`config.mk`:
```
export PLATFORM = asap7
export DESIGN_NAME = fifo_pop_stream_flat
export DESIGN_NICKNAME = d
export VERILOG_FILES = /design/src/rtl/fifo_async_pkg.sv /design/src/rtl/fifo_pop_stream_if.sv /design/src/rtl/fifo_pop_skid.sv /design/src/rtl/fifo_pop_stream.sv /design/src/flat_wrapper.sv
export SDC_FILE = /design/constraint.sdc
export NUM_CORES = 1
export LEC_CHECK = 0
export ABC_AREA = 0
export BUFFER_PORTS_ARGS = -buffer_cell BUFx2_ASAP7_75t_R
export CORE_MARGIN = 2
export CORE_UTILIZATION = 31
export CORNER = TC
export CTS_CLUSTER_DIAMETER = 10
export DETAILED_ROUTE_END_ITERATION = 12
export HOLD_SLACK_MARGIN = 10.0
export SYNTH_ARGS = -nofsm -noshare
export SYNTH_HDL_FRONTEND = slang
export SYNTH_SLANG_ARGS = --single-unit
```
`constraint.sdc`:
```
# times in ps, capacitances in fF
create_clock -name clk -period 460 [get_ports clk]
set_input_delay 92 -clock clk [delete_from_list [all_inputs] [get_ports clk]]
set_output_delay 92 -clock clk [all_outputs]
set_load 1 [all_outputs]
```
`src/rtl/fifo_async_pkg.sv`:
```
// Shared constants for the async FIFO family: skid buffer depth and its occupancy width.
// Also holds the occupancy update helper used by the read-side skid buffer.
package fifo_async_pkg;

    localparam int SKID_DEPTH = 2;
    localparam int SKID_CNT_W = $clog2(SKID_DEPTH + 1);

    function automatic logic [SKID_CNT_W-1:0] skid_next_cnt(
        input logic [SKID_CNT_W-1:0] cnt,
        input logic                  inc,
        input logic                  dec
    );
        return cnt + SKID_CNT_W'(inc) - SKID_CNT_W'(dec);
    endfunction

endpackage

```
`src/rtl/fifo_pop_stream_if.sv`:
```
// FIFO read-side and valid/accept stream signals seen by fifo_pop_stream.
// master is the consumer block's view; slave is the surrounding FIFO/sink view.
interface fifo_pop_stream_if #(
    parameter int W = 32
);
    logic         empty_r;
    logic [W-1:0] pop_data;
    logic         pop;
    logic         out_vld;
    logic [W-1:0] out_data;
    logic         out_accept;

    modport master (
        input  empty_r, pop_data, out_accept,
        output pop, out_vld, out_data
    );

    modport slave (
        output empty_r, pop_data, out_accept,
        input  pop, out_vld, out_data
    );
endinterface

```
`src/rtl/fifo_pop_skid.sv`:
```
// Two-entry circular skid buffer that absorbs the FIFO's one-cycle read latency.
// The head word is presented directly from storage, so rdata has no path from ren.
module fifo_pop_skid
    import fifo_async_pkg::*;
#(
    parameter int W = 32
) (
    input  logic                  clk,
    input  logic                  rst,
    input  logic                  wen,
    input  logic [W-1:0]          wdata,
    input  logic                  ren,
    output logic [W-1:0]          rdata,
    output logic [SKID_CNT_W-1:0] cnt
);

    logic [W-1:0]          buf_q [SKID_DEPTH];
    logic                  rd_ptr_q;
    logic                  rd_ptr_d;
    logic                  wr_ptr_q;
    logic                  wr_ptr_d;
    logic [SKID_CNT_W-1:0] cnt_q;
    logic [SKID_CNT_W-1:0] cnt_d;

    // Pointer and occupancy next-state.
    always_comb begin
        rd_ptr_d = rd_ptr_q;
        wr_ptr_d = wr_ptr_q;
        cnt_d    = skid_next_cnt(cnt_q, wen, ren);
        if (ren) begin
            rd_ptr_d = ~rd_ptr_q;
        end else begin
            rd_ptr_d = rd_ptr_q;
        end
        if (wen) begin
            wr_ptr_d = ~wr_ptr_q;
        end else begin
            wr_ptr_d = wr_ptr_q;
        end
    end

    // Storage, pointers and occupancy registers; reset clears the stored words too.
    always_ff @(posedge clk or posedge rst) begin
        if (rst) begin
            for (int i = 0; i < SKID_DEPTH; i++) begin
                buf_q[i] <= '0;
            end
            rd_ptr_q <= 1'b0;
            wr_ptr_q <= 1'b0;
            cnt_q    <= '0;
        end else begin
            if (wen) begin
                buf_q[wr_ptr_q] <= wdata;
            end
            rd_ptr_q <= rd_ptr_d;
            wr_ptr_q <= wr_ptr_d;
            cnt_q    <= cnt_d;
        end
    end

    assign rdata = buf_q[rd_ptr_q];
    assign cnt   = cnt_q;

endmodule

```
`src/rtl/fifo_pop_stream.sv`:
```
// Read-side consumer for fifo_async: issues pops and re-presents words as a valid/accept
// stream at one word per cycle, using a 2-entry skid buffer to cover the read latency.
module fifo_pop_stream
    import fifo_async_pkg::*;
#(
    parameter int W = 32
) (
    input  logic              clk,
    input  logic              rst,
    fifo_pop_stream_if.master bus
);

    logic                  inflight_q;
    logic                  inflight_d;
    logic                  vld_s;
    logic                  deq_s;
    logic                  pop_s;
    logic [2:0]            need_s;
    logic [SKID_CNT_W-1:0] cnt_s;
    logic [W-1:0]          rdata_s;

    // Pop whenever the words held plus the one in flight, after this cycle's dequeue,
    // leave room; deq implies cnt >= 1 so the 3-bit sum never underflows.
    always_comb begin
        vld_s      = (cnt_s != '0);
        deq_s      = vld_s & bus.out_accept;
        need_s     = 3'(cnt_s) + 3'(inflight_q) - 3'(deq_s);
        pop_s      = ~rst & ~bus.empty_r & (need_s < 3'd2);
        inflight_d = pop_s;
    end

    // In-flight flag: the FIFO returns pop_data one cycle after pop.
    always_ff @(posedge clk or posedge rst) begin
        if (rst) begin
            inflight_q <= 1'b0;
        end else begin
            inflight_q <= inflight_d;
        end
    end

    fifo_pop_skid #(
        .W (W)
    ) u_skid (
        .clk   (clk),
        .rst   (rst),
        .wen   (inflight_q),
        .wdata (bus.pop_data),
        .ren   (deq_s),
        .rdata (rdata_s),
        .cnt   (cnt_s)
    );

    assign bus.pop      = pop_s;
    assign bus.out_vld  = vld_s;
    assign bus.out_data = rdata_s;

endmodule

```
`src/flat_wrapper.sv`:
```
// flat-port wrapper written by rule: the top's interface ports become plain ports
module fifo_pop_stream_flat import fifo_async_pkg::*;
#(
    parameter int W = 32
)
  (clk, rst, bus_empty_r, bus_pop_data, bus_out_accept, bus_pop, bus_out_vld, bus_out_data);
  fifo_pop_stream_if #(.W(W)) bus_i ();
  input  logic clk;
  input  logic rst;
  input wire logic [$bits(bus_i.empty_r)-1:0] bus_empty_r;
  input wire logic [$bits(bus_i.pop_data)-1:0] bus_pop_data;
  input wire logic [$bits(bus_i.out_accept)-1:0] bus_out_accept;
  output wire logic [$bits(bus_i.pop)-1:0] bus_pop;
  output wire logic [$bits(bus_i.out_vld)-1:0] bus_out_vld;
  output wire logic [$bits(bus_i.out_data)-1:0] bus_out_data;
  assign bus_i.empty_r = bus_empty_r;
  assign bus_i.pop_data = bus_pop_data;
  assign bus_i.out_accept = bus_out_accept;
  assign bus_pop = bus_i.pop;
  assign bus_out_vld = bus_i.out_vld;
  assign bus_out_data = bus_i.out_data;
  fifo_pop_stream #(.W(W)) u_core (.clk(clk), .rst(rst), .bus(bus_i));
endmodule
```
# --- Yosys cells after proc, flatten, opt, wreduce, memory -nomap -nowiden ---
# Index checks and enable logic that the tools add are counted.
totals:
  register_bits: 69
  input_bits: 36
  out_inout_bits: 34
  word_cells: 31
op_classes:
  add_sub_neg: 4
  order_cmp: 4
  n_mux: 6
  bitwise: 9
  reduce_logical: 2
op_table:
  columns: ["op", "count"]
  rows:
  - ["32-bit two-way mux", 4]
  - ["64-bit bitwise mux", 1]
  - ["32-bit demux with 1-bit select", 1]
  - ["2-bit >= comparator (second input constant)", 2]
  - ["1-bit inverter", 4]
  - ["1-bit inverter with 2-bit output", 2]
  - ["2-bit by 1-bit adder with 3-bit output", 1]
  - ["1-bit bitwise AND", 3]
  - ["3-bit by 2-bit less-than comparator with 1-bit output (second input constant)", 1]
  - ["3-bit by 1-bit subtractor with 3-bit output", 1]
  - ["2-bit by 1-bit adder with 2-bit output", 1]
  - ["2-bit by 1-bit less-than comparator with 1-bit output (second input constant)", 1]
  - ["2-bit nonzero test", 1]
  - ["2-bit by 1-bit subtractor with 2-bit output", 1]
  - ["1-bit logical AND", 1]

# --- Logic depth before layout (Yosys ltp) ---
# Gate-level depths: netlist of the first run.
depth:
  depth_word: 6
  depth_mapped: 5

# --- Cells and area by module ---
# From an unflattened synthesis of the first run, not the netlist that was laid out.
hier_totals:
  cells_unflattened: 346
  area_unflattened_um2: 50.797
by_module_without_submodules:
  columns: ["mod", "instances", "cells_each", "area_each_um2"]
  rows:
  - ["fifo_pop_skid", 1, 334, 49.543]
  - ["fifo_pop_stream", 1, 12, 1.254]

# --- Worst setup path before layout of the first run ---
# No wires, ideal clock.
synth_path:
  kind: "reg2out"
  start: "register u_core.u_skid.rd_ptr_q"
  end: "output bus_out_data[23]"
  arrival_ps: 159.2
  setup_slack_ps: 208.8
  stages_incl_launch_ff: 5
  path_cell_list: "DFFASRHQNx1 > BUFx3 > BUFx3 > NAND2x1 > OA21x2"
synth_between:
  elab_chain_cells: 4
synth_rtl:
  columns: ["item", "line", "source"]
  rows:
  - ["start: declaration", "fifo_pop_skid.sv:18", "logic rd_ptr_q;"]
  - ["start signal: assignment", "fifo_pop_skid.sv:55", "rd_ptr_q <= rd_ptr_d;"]
  - ["1-bit inverter with 2-bit output (implied by the code)", "fifo_pop_skid.sv:61", "assign rdata = buf_q[rd_ptr_q];"]
  - ["32-bit two-way mux (implied by the code) (3 in a row)", "fifo_pop_skid.sv:61", null]
  - ["end: declaration", "flat_wrapper.sv:15", "output wire logic [$bits(bus_i.out_data)-1:0] bus_out_data;"]
# Every way passes these cells. The select of a mux whose other input is x is not followed.

# --- Final worst setup path of the first run ---
# Same ends and word-level chain as after synthesis.

==> metrics.cfg, run 1 <==
[run_status]
status=finished, final reports clean

[synthesis]
synth_commonest_cells=OA21x2 (98), DFFASRHQNx1 (69), INVx1 (66), NAND2x1 (66), OR3x1 (32)
synthArstFlopShare_pct=100
synthFlopType=DFFASRHQNx1
syn_area_per_cell_um2=0.141
synthesis.instances=369
synthesis.area_um2=51.9
ys_warn_count=1
ys_top_cells_by_area=DFFASRHQNx1 (50%), OA21x2 (19%), NAND2x1 (11%)
yosysMostFrequentCell=OA21x2
yosysTopAreaCell=DFFASRHQNx1
ys_seq_area_share_pct=50.4
ys_ff_latch=69
synth_top_area_share_pct=50.4
synthDistinctLibCells=21

[final_layout]
fin_cells=597
diodes=0
nNetsFinal=536
drive_gt1_share_pct=39.4
n_fill_cell=823
area_delta_synth_final_pct=20.1

[critical_path]
max_stage_delay_ps=63
crit_chain=BUFx3 > NAND2x1 > OA21x2 > BUFx2
cpMaxStageDelayCell=DFFASRHQNx1
crit_fanout=40
cp.arrival_ps=273
path_class=flop to output pin
startpoint_type=flop
crit_path_end_kind=output pin
crit_required_ps=368

[power]
p_comb_share_pct=46.4
leakagePower_nw=40.4
swShare_pct=33.2
power_density_mw_per_mm2=14900
p_switching_mw=0.309
p_int_mw=0.622
p_seq_share_pct=39.9
power.share.clock_pct=13.7
p_total_mw=0.931
vdd_ir_drop_max_uv=2120

[detailed_routing]
route.m4.wl_um=103
drt-initial-drc-count=57
drc=0
wl_m3_um=444
vias=3407
drt-total-wl_mm=1.04
dr.pass1.iters=2
wirelength_m2_um=426
routed_via_density=5.71
antenna_left=0
wire_per_inst_um=1.74

[die]
io-pin-count=70
die-area_um2=287
die_x_um=16.9
core_area_um2=163
die_h_um=16.9
start_util_pct=31.8
rows=47

[sta]
layout_min_cycle_time_ps=365
hold_viol=0
setup_viol=0
worst_pin_slew_ps=233
maxSlewHeadroom_pct=27.2
clock_skew_ps=3.96
rsz0062_at_grt=no
fin_ws_ps=94.8
final_max_slew_viol_count=0
max_clock_freq_mhz=2740
min_period_over_period_pct=79.4
tns_ps=0

[placed_design]
numPortBuffers=69
post-dp-hpwl_um=735
placed_cells=583
routabilityCongestion=0.530
dp_slack_ps=161

[clock_tree]
cts_resized=0
cts_sinks=69
clk_pin_slew_ps=20
cts_setup_buffers=0
cts_tree=done
root_buffer=BUFx4
cts_buffer_depth=2
hold_buffers=0
cts_made_buffers=9
clock_latency_ps=62
htreeDepth=3

[global_route]
grtUsageTotal_pct=4.58
gr-total-overflow=0
grt_pass1_vias=3254
grt_first_pass_wirelength_mm=1.68
grt_max_degree=41

[worst_hold_path]
hold_class=input port to flop

[job]
drv_cap=0

[layout by cell type, fill, tap and decap left out, types with 2 or more instances in the layout]
cell,n
AND2x2,2
BUFx10,2
BUFx2,70
BUFx3,6
BUFx4,9
BUFx8,2
DFFASRHQNx1,69
INVx1,65
INVx2,2
NAND2x1,66
OA21x2,98
OR2x2,2
OR3x1,32
TIEHIx1,69
XNOR2x2,2
[stage by stage]
stage	instance area, µm²	hold WS, ps	utilization [%]
2_1_floorplan	54.9	68.4	-
3_3_place_gp	60.6	70.4	37.2
3_5_place_dp	60.6	70.4	37.2
4_1_cts	62.3	40.2	38.2
5_1_grt	62.3	39.1	38.2
6_report	62.3	43.1	38.2
[critical path, delay by kind of cell, from the launching register on]
family | cells | cell delay [ps]
and+or+nand+nor | 1 | 33
buffers and inverters | 2 | 71
DFF | 1 | 63
AOI/OAI and AO/OA | 1 | 26
[cells by family after synthesis]
group	share of synthesized area, %
AOI/OAI and AO/OA	19.7
and+or+nand+nor	18.0
other	0.0843
xor gates and xnor gates	0.927
DFF	50.4
buffers and inverters	11.0
[state kept, by name, indices dropped and copies added, names as in the netlist]
signal,flops
u_core.u_skid.rd_ptr_q,1
u_core.inflight_q,1
u_core.u_skid.buf_q,64
u_core.u_skid.cnt,2
u_core.u_skid.wr_ptr_q,1
[final cells by class]
type	instances	area (µm²)	area share, %
clock buffers	14	1.75	2.81
well taps	94	2.74	4.40
inverters	67	2.96	4.75
tie cells	69	3.02	4.84
multi-input cells	208	20.0	32.1
repair buffers	76	5.70	9.14
flip-flops and latches	69	26.2	42.0
[per-layer routing]
layer,global-route usage (%),share of wire (%),vias to the layer above
M7,0,0,-
M6,0,0,0
M5,2.26,6.1,0
M4,2.19,9.9,47
M3,8.07,43,175
M2,10.1,41,1841
M1,-,-,1344
[path summary, 6_finish.rpt]
kind                            slack, ps                      end  cells past startpoint                    start
worst max-delay path                   95         bus_out_data[23]                      4   u_core.u_skid.rd_ptr_q
worst min-delay path                   43        u_core.inflight_q                      2              bus_empty_r
worst max register to register        184  u_core.u_skid.buf_q[24]                      5        u_core.inflight_q
worst min register to register         70  u_core.u_skid.buf_q[19]                      2  u_core.u_skid.buf_q[19]
max in group asynchronous             282     u_core.u_skid.cnt[1]                      3                      rst
min in group asynchronous              62  u_core.u_skid.buf_q[11]                      2                      rst
[power groups by stage]
stage	sequential, mW	combinational, mW	clock (mW)
6_report	0.372	0.432	0.127
5_1_grt	0.378	0.461	0.136
4_1_cts	0.372	0.440	0.130
3_5_place_dp	0.378	0.437	0
3_3_place_gp	0.376	0.436	0
2_1_floorplan	0.370	0.352	0
No activity file was read; power rests on OpenSTA's default activity.
==> run 2: changes to the inputs <==
--- a/config.mk
+++ b/config.mk
@@ -5,7 +5,7 @@
 export SDC_FILE = /design/constraint.sdc
 export NUM_CORES = 1
 export LEC_CHECK = 0
-export ABC_AREA = 0
+export ABC_AREA = 1
 export BUFFER_PORTS_ARGS = -buffer_cell BUFx2_ASAP7_75t_R
 export CORE_MARGIN = 2
 export CORE_UTILIZATION = 31
==> constraint.sdc (replaced) <==
# times in ps, capacitances in fF
create_clock -name clk -period 380 [get_ports clk]
set_input_delay 76 -clock clk [delete_from_list [all_inputs] [get_ports clk]]
set_output_delay 76 -clock clk [all_outputs]
set_load 1 [all_outputs]
==> run 2 against run 1 <==
Effect of this change: combinational power up 16%; largest power group unchanged; highest routed layer unchanged; sequential share of layout area increased by 1.0 points; setup slack got worse by 77 ps; largest cell class unchanged; count of clock-buffer cells in the layout rose by 1; global-route usage about the same; power is 16% higher; first-iteration DRC count is 88% higher; synthesized area is 5.2% lower.
==> metrics.cfg, run 2 <==
[critical_path]
max_stage_delay_ps=78
startpoint_type=flop
cpMaxStageDelayCell=DFFASRHQNx1
crit_buf_inv=2
crit_path_end_kind=output pin
critical_path.top_delay_family=flip-flops
crit_fanout=5
cp.arrival_ps=286
path_class=flop to output pin
crit_required_ps=304
crit_chain=INVx1 > AND4x1 > NOR2x1 > XOR2x2 > NOR2x2 > BUFx2

[final_layout]
area_delta_synth_final_pct=23.6
final_cell_mix=AO21x1 (89), BUFx2 (70), DFFASRHQNx1 (69), TIEHIx1 (69), NOR2x1 (66)
n_fill_cell=783
final_common_cell=AO21x1
diodes=0
drive_gt1_share_pct=23.6
utilization_pct=39.1
largest_reg_flops=64
nNetsFinal=510
top_register=u_core.u_skid.buf_q

[detailed_routing]
dr.pass1.iters=2
vias=3338
drt-total-wl_mm=1.03
drc=0
antenna_left=0
routed_via_density=5.85
wire_per_inst_um=1.80
drt-initial-drc-count=107

[power]
p_total_mw=1.08
power_density_mw_per_mm2=17800
leakagePower_nw=38.0
vdd_ir_drop_max_uv=3140

[run_status]
status=finished, final reports clean

[sta]
maxSlewHeadroom_pct=45.6
max_clock_freq_mhz=2760
worst_pin_slew_ps=174
setup_viol=0
hold_ws_ps=31.9
clock_skew_ps=3.46
min_period_over_period_pct=95.4
final_max_slew_viol_count=0
tns_ps=0
rsz0062_at_grt=no
layout_min_cycle_time_ps=362
hold_viol=0

[synthesis]
synth_commonest_cells=AO21x1 (89), DFFASRHQNx1 (69), NOR2x1 (66)
synthDistinctLibCells=22
syn_area_per_cell_um2=0.146
yosysTopAreaCell=DFFASRHQNx1
synth_top_area_share_pct=53.2
synthesis.instances=338
synthArstFlopShare_pct=100
ys_top_cells_by_area=DFFASRHQNx1 (53%), AO21x1 (16%), NOR2x1 (12%)
synthFlopType=DFFASRHQNx1
yosysMostFrequentCell=AO21x1
synthesis.area_um2=49.2
ys_ff_latch=69
ys_warn_count=1
ys_seq_area_share_pct=53.2

[global_route]
grt_first_pass_wirelength_mm=1.61
grt_max_degree=40
gr-total-overflow=0
grtUsageTotal_pct=4.54
grt_pass1_vias=3123

[die]
io-pin-count=70
rows=46
die_h_um=16.6
core_area_um2=156
start_util_pct=31.6
die_x_um=16.6
die-area_um2=275

[clock_tree]
clk_pin_slew_ps=23
clock_latency_ps=63
cts_buffer_depth=2
root_buffer=BUFx4
cts_resized=0
cts_tree=done
cts_made_buffers=9
htreeDepth=3
cts_sinks=69

[placed_design]
routabilityCongestion=0.515
post-dp-hpwl_um=718
numPortBuffers=69

[worst_hold_path]
hold_class=input port to flop

[job]
drv_cap=0

## run 2: changes by cell type in the layout (fill, tap and decap cells not counted), sizes merged, moves of 25 or more
cell	before	now
AO21	1	89
OR3	32	1
AND3	0	25
NOR2	0	68
INV	67	37
NAND2	66	9
OA21	98	7
## run 2: path summary, 6_finish.rpt
check | from | end | cells past startpoint | slack [ps]
min | bus_pop_data[22] | u_core.u_skid.buf_q[22] | 2 | 32
max in group asynchronous | rst | u_core.u_skid.buf_q[28] | 3 | 226
min in group asynchronous | rst | u_core.u_skid.buf_q[3] | 2 | 47
max reg2reg | u_core.inflight_q | u_core.u_skid.buf_q[37] | 6 | 90
max | u_core.u_skid.cnt[0] | bus_pop | 6 | 18
min reg2reg | u_core.u_skid.buf_q[58] | u_core.u_skid.buf_q[58] | 2 | 69
## run 2: routing by layer
layer	track usage (%)	vias to the layer above	wire (µm)
M4	2.41	52	102
M7	0	-	0
M3	8.03	185	457
M1	-	1290	-
M5	2.14	0	49
M6	0	0	0
M2	9.83	1811	416
## run 2: cell type report
| type | count | area [µm²] | share of cell area, % |
|---|---|---|---|
| tap | 92 | 2.68 | 4.41 |
| inverter | 36 | 1.69 | 2.78 |
| clock inverter | 1 | 0.0875 | 0.144 |
| multi-input combinational | 209 | 19.1 | 31.4 |
| tie | 69 | 3.02 | 4.96 |
| sequential | 69 | 26.2 | 43.0 |
| clock buffer | 15 | 1.95 | 3.21 |
| timing repair buffer | 80 | 6.11 | 10.0 |
## run 2: repair_timing
item / 4_1_cts / 5_1_grt
setup endpoints to repair: 0 / 1
setup buffers: 0 / 4
hold buffers: 0 / 0
## run 2: metrics by stage
step	setup WS, ps	std cells	cell area [µm²]
global placement	66.5	551	58.4
finish	17.6	571	60.8
CTS	0.415	567	60.4
detailed placement	61.7	551	58.4
global route	4.37	571	60.8
floorplan	103	406	52.2
## run 2: power breakdown
part	leakage [nW]	internal (mW)	switching, mW	total (mW)
clock network	2.64	0.0965	0.0767	0.173
registers	11.6	0.341	0.0674	0.409
logic	23.8	0.256	0.247	0.502
## run 2: logic make-up after synthesis
group	after synthesis	synth area share [%]
buf+inv	59	7.88
other cells	1	0.0889
simple gates	104	19.0
flops	69	53.2
xor+xnor	4	1.30
compound gates	101	18.6
==> run 3: changes to the inputs <==
--- a/config.mk
+++ b/config.mk
@@ -5,13 +5,13 @@
 export SDC_FILE = /design/constraint.sdc
 export NUM_CORES = 1
 export LEC_CHECK = 0
-export ABC_AREA = 1
 export BUFFER_PORTS_ARGS = -buffer_cell BUFx2_ASAP7_75t_R
 export CORE_MARGIN = 2
 export CORE_UTILIZATION = 31
 export CORNER = TC
 export CTS_CLUSTER_DIAMETER = 10
 export DETAILED_ROUTE_END_ITERATION = 12
+export GPL_TIMING_DRIVEN = 0
 export HOLD_SLACK_MARGIN = 10.0
 export SYNTH_ARGS = -nofsm -noshare
 export SYNTH_HDL_FRONTEND = slang
==> run 3 against run 2 <==
Effect of this change: hold slack got worse by 9.6 ps; sequential cell count unchanged; global-route usage increased by 0.66 points; fmax increased by 7.6%; setup slack improved by 26 ps; register-to-register slack improved by 75 ps; clock skew decreased by 0.21 ps; clock power decreased by 18%; power increased by 6.2%; critical path type unchanged; sequential power increased by 9.5%; routed wire length increased by 16%; critical path depth decreased by 1.
==> metrics.cfg, run 3 (synthesized netlist as in run 1, its figures left out) <==
[critical_path]
critPathLaunch=u_core.u_skid.rd_ptr_q
crit_fanout=10
startpoint_type=flop
crit_path_end_kind=output pin
crit_required_ps=304
path_class=flop to output pin
reg2reg_from=u_core.u_skid.wr_ptr_q
cp.arrival_ps=261

[global_route]
grt_max_degree=23
grt_first_pass_wirelength_mm=1.82
grtUsageTotal_pct=5.21
grt_pass1_vias=3381
gr-total-overflow=0

[clock_tree]
cts_buffer_depth=2
cts_resized=0
cts_sinks=69
htreeDepth=3
root_buffer=BUFx4
clock_latency_ps=62
cts_tree=done
cts_setup_buffers=0
cts_made_buffers=9
clk_pin_slew_ps=21
hold_buffers=0

[power]
leakagePower_nw=45.3
power_density_mw_per_mm2=17700
p_int_mw=0.761
power.share.clock_pct=12.3
swShare_pct=33.9
vdd_ir_drop_max_uv=2890
p_switching_mw=0.390
p_seq_share_pct=38.9
p_comb_share_pct=48.8

[detailed_routing]
wire_per_inst_um=1.92
vias=3576
routed_via_density=5.79
drt-total-wl_mm=1.19
drt-initial-drc-count=96
antenna_left=0
dr.pass1.iters=4
drc=0

[final_layout]
final_common_cell=OA21x2
multi_input_area_um2=20.0
n_fill_cell=845
final_cell_mix=OA21x2 (98), BUFx2 (82), DFFASRHQNx1 (69), TIEHIx1 (69), NAND2x1 (66)
area_delta_synth_final_pct=25.3
diodes=0
drive_gt1_share_pct=41.8
largest_reg_flops=64
regArea_um2=26.2
nNetsFinal=556
top_register=u_core.u_skid.buf_q

[sta]
hold_ws_ps=22.3
fin_ws_ps=43.3
max_clock_freq_mhz=2970
setup_viol=0
maxSlewHeadroom_pct=81.1
clock_skew_ps=3.26
worst_pin_slew_ps=60.6
min_period_over_period_pct=88.6
rsz0062_at_grt=no
tns_ps=0
hold_viol=0
final_max_slew_viol_count=0
layout_min_cycle_time_ps=337

[die]
die_x_um=16.9
die_h_um=16.9
start_util_pct=31.8
rows=47
core_area_um2=163
io-pin-count=70
die-area_um2=287

[placed_design]
routabilityCongestion=0.544
dp_slack_ps=111
numPortBuffers=69
post-dp-hpwl_um=881

[worst_hold_path]
hold_class=input port to async pin

[run_status]
status=finished, final reports clean

[job]
drv_cap=0

run 3: metrics by stage:
stage	cells	instance area, µm²	power (mW)	utilization (%)
floorplan	437	54.9	0.874	-
global placement	600	62.7	1.02	38.4
detailed placement	603	63.5	1.03	38.9
CTS	618	65.0	1.17	39.9
global route	618	65.0	1.21	39.9
finish	618	65.0	1.15	39.9
run 3: path summary, 6_finish.rpt:
kind	cells past startpoint	slack, ps	to
setup / recovery	5	43	bus_out_data[11]
hold / removal	2	22	u_core.u_skid.cnt[1]
setup reg to reg	5	164	u_core.u_skid.buf_q[17]
hold reg to reg	2	70	u_core.u_skid.buf_q[2]
max in group asynchronous	5	244	u_core.u_skid.buf_q[19]
min in group clk	2	27	u_core.inflight_q
run 3: critical path, stage by stage, from the launching register on:
cell and delay (ps):
DFFASRHQNx1 62, BUFx3 33, BUFx3 36, NAND2x1 18
OA21x2 24, BUFx2 19
run 3: area by class of cell:
type / instances / share of cell area [%]
Buffer: 24 / 4.22
Clock buffer: 14 / 2.29
Clock inverter: 1 / 0.112
Inverter: 67 / 4.55
Multi-Input combinational cell: 208 / 30.8
Sequential cell: 69 / 40.2
Tap cell: 94 / 4.22
Tie cell: 69 / 4.64
Timing Repair Buffer: 72 / 8.95
run 3: metal layers:
metal  track usage [%]  wire (µm)  share of wire (%)
M2                11.3        477                 40
M7                   0          0                  0
M6                   0          0                  0
M4                2.51        115                9.7
M3                9.43        527                 44
M5                2.48         68                5.7
run 3: power by group through the flow:
stage	clock network [mW]	logic, mW	registers, mW
finish	0.141	0.562	0.448
floorplan	0	0.426	0.448
detailed placement	0	0.573	0.455
global route	0.150	0.602	0.455
global placement	0	0.567	0.455
CTS	0.144	0.575	0.449
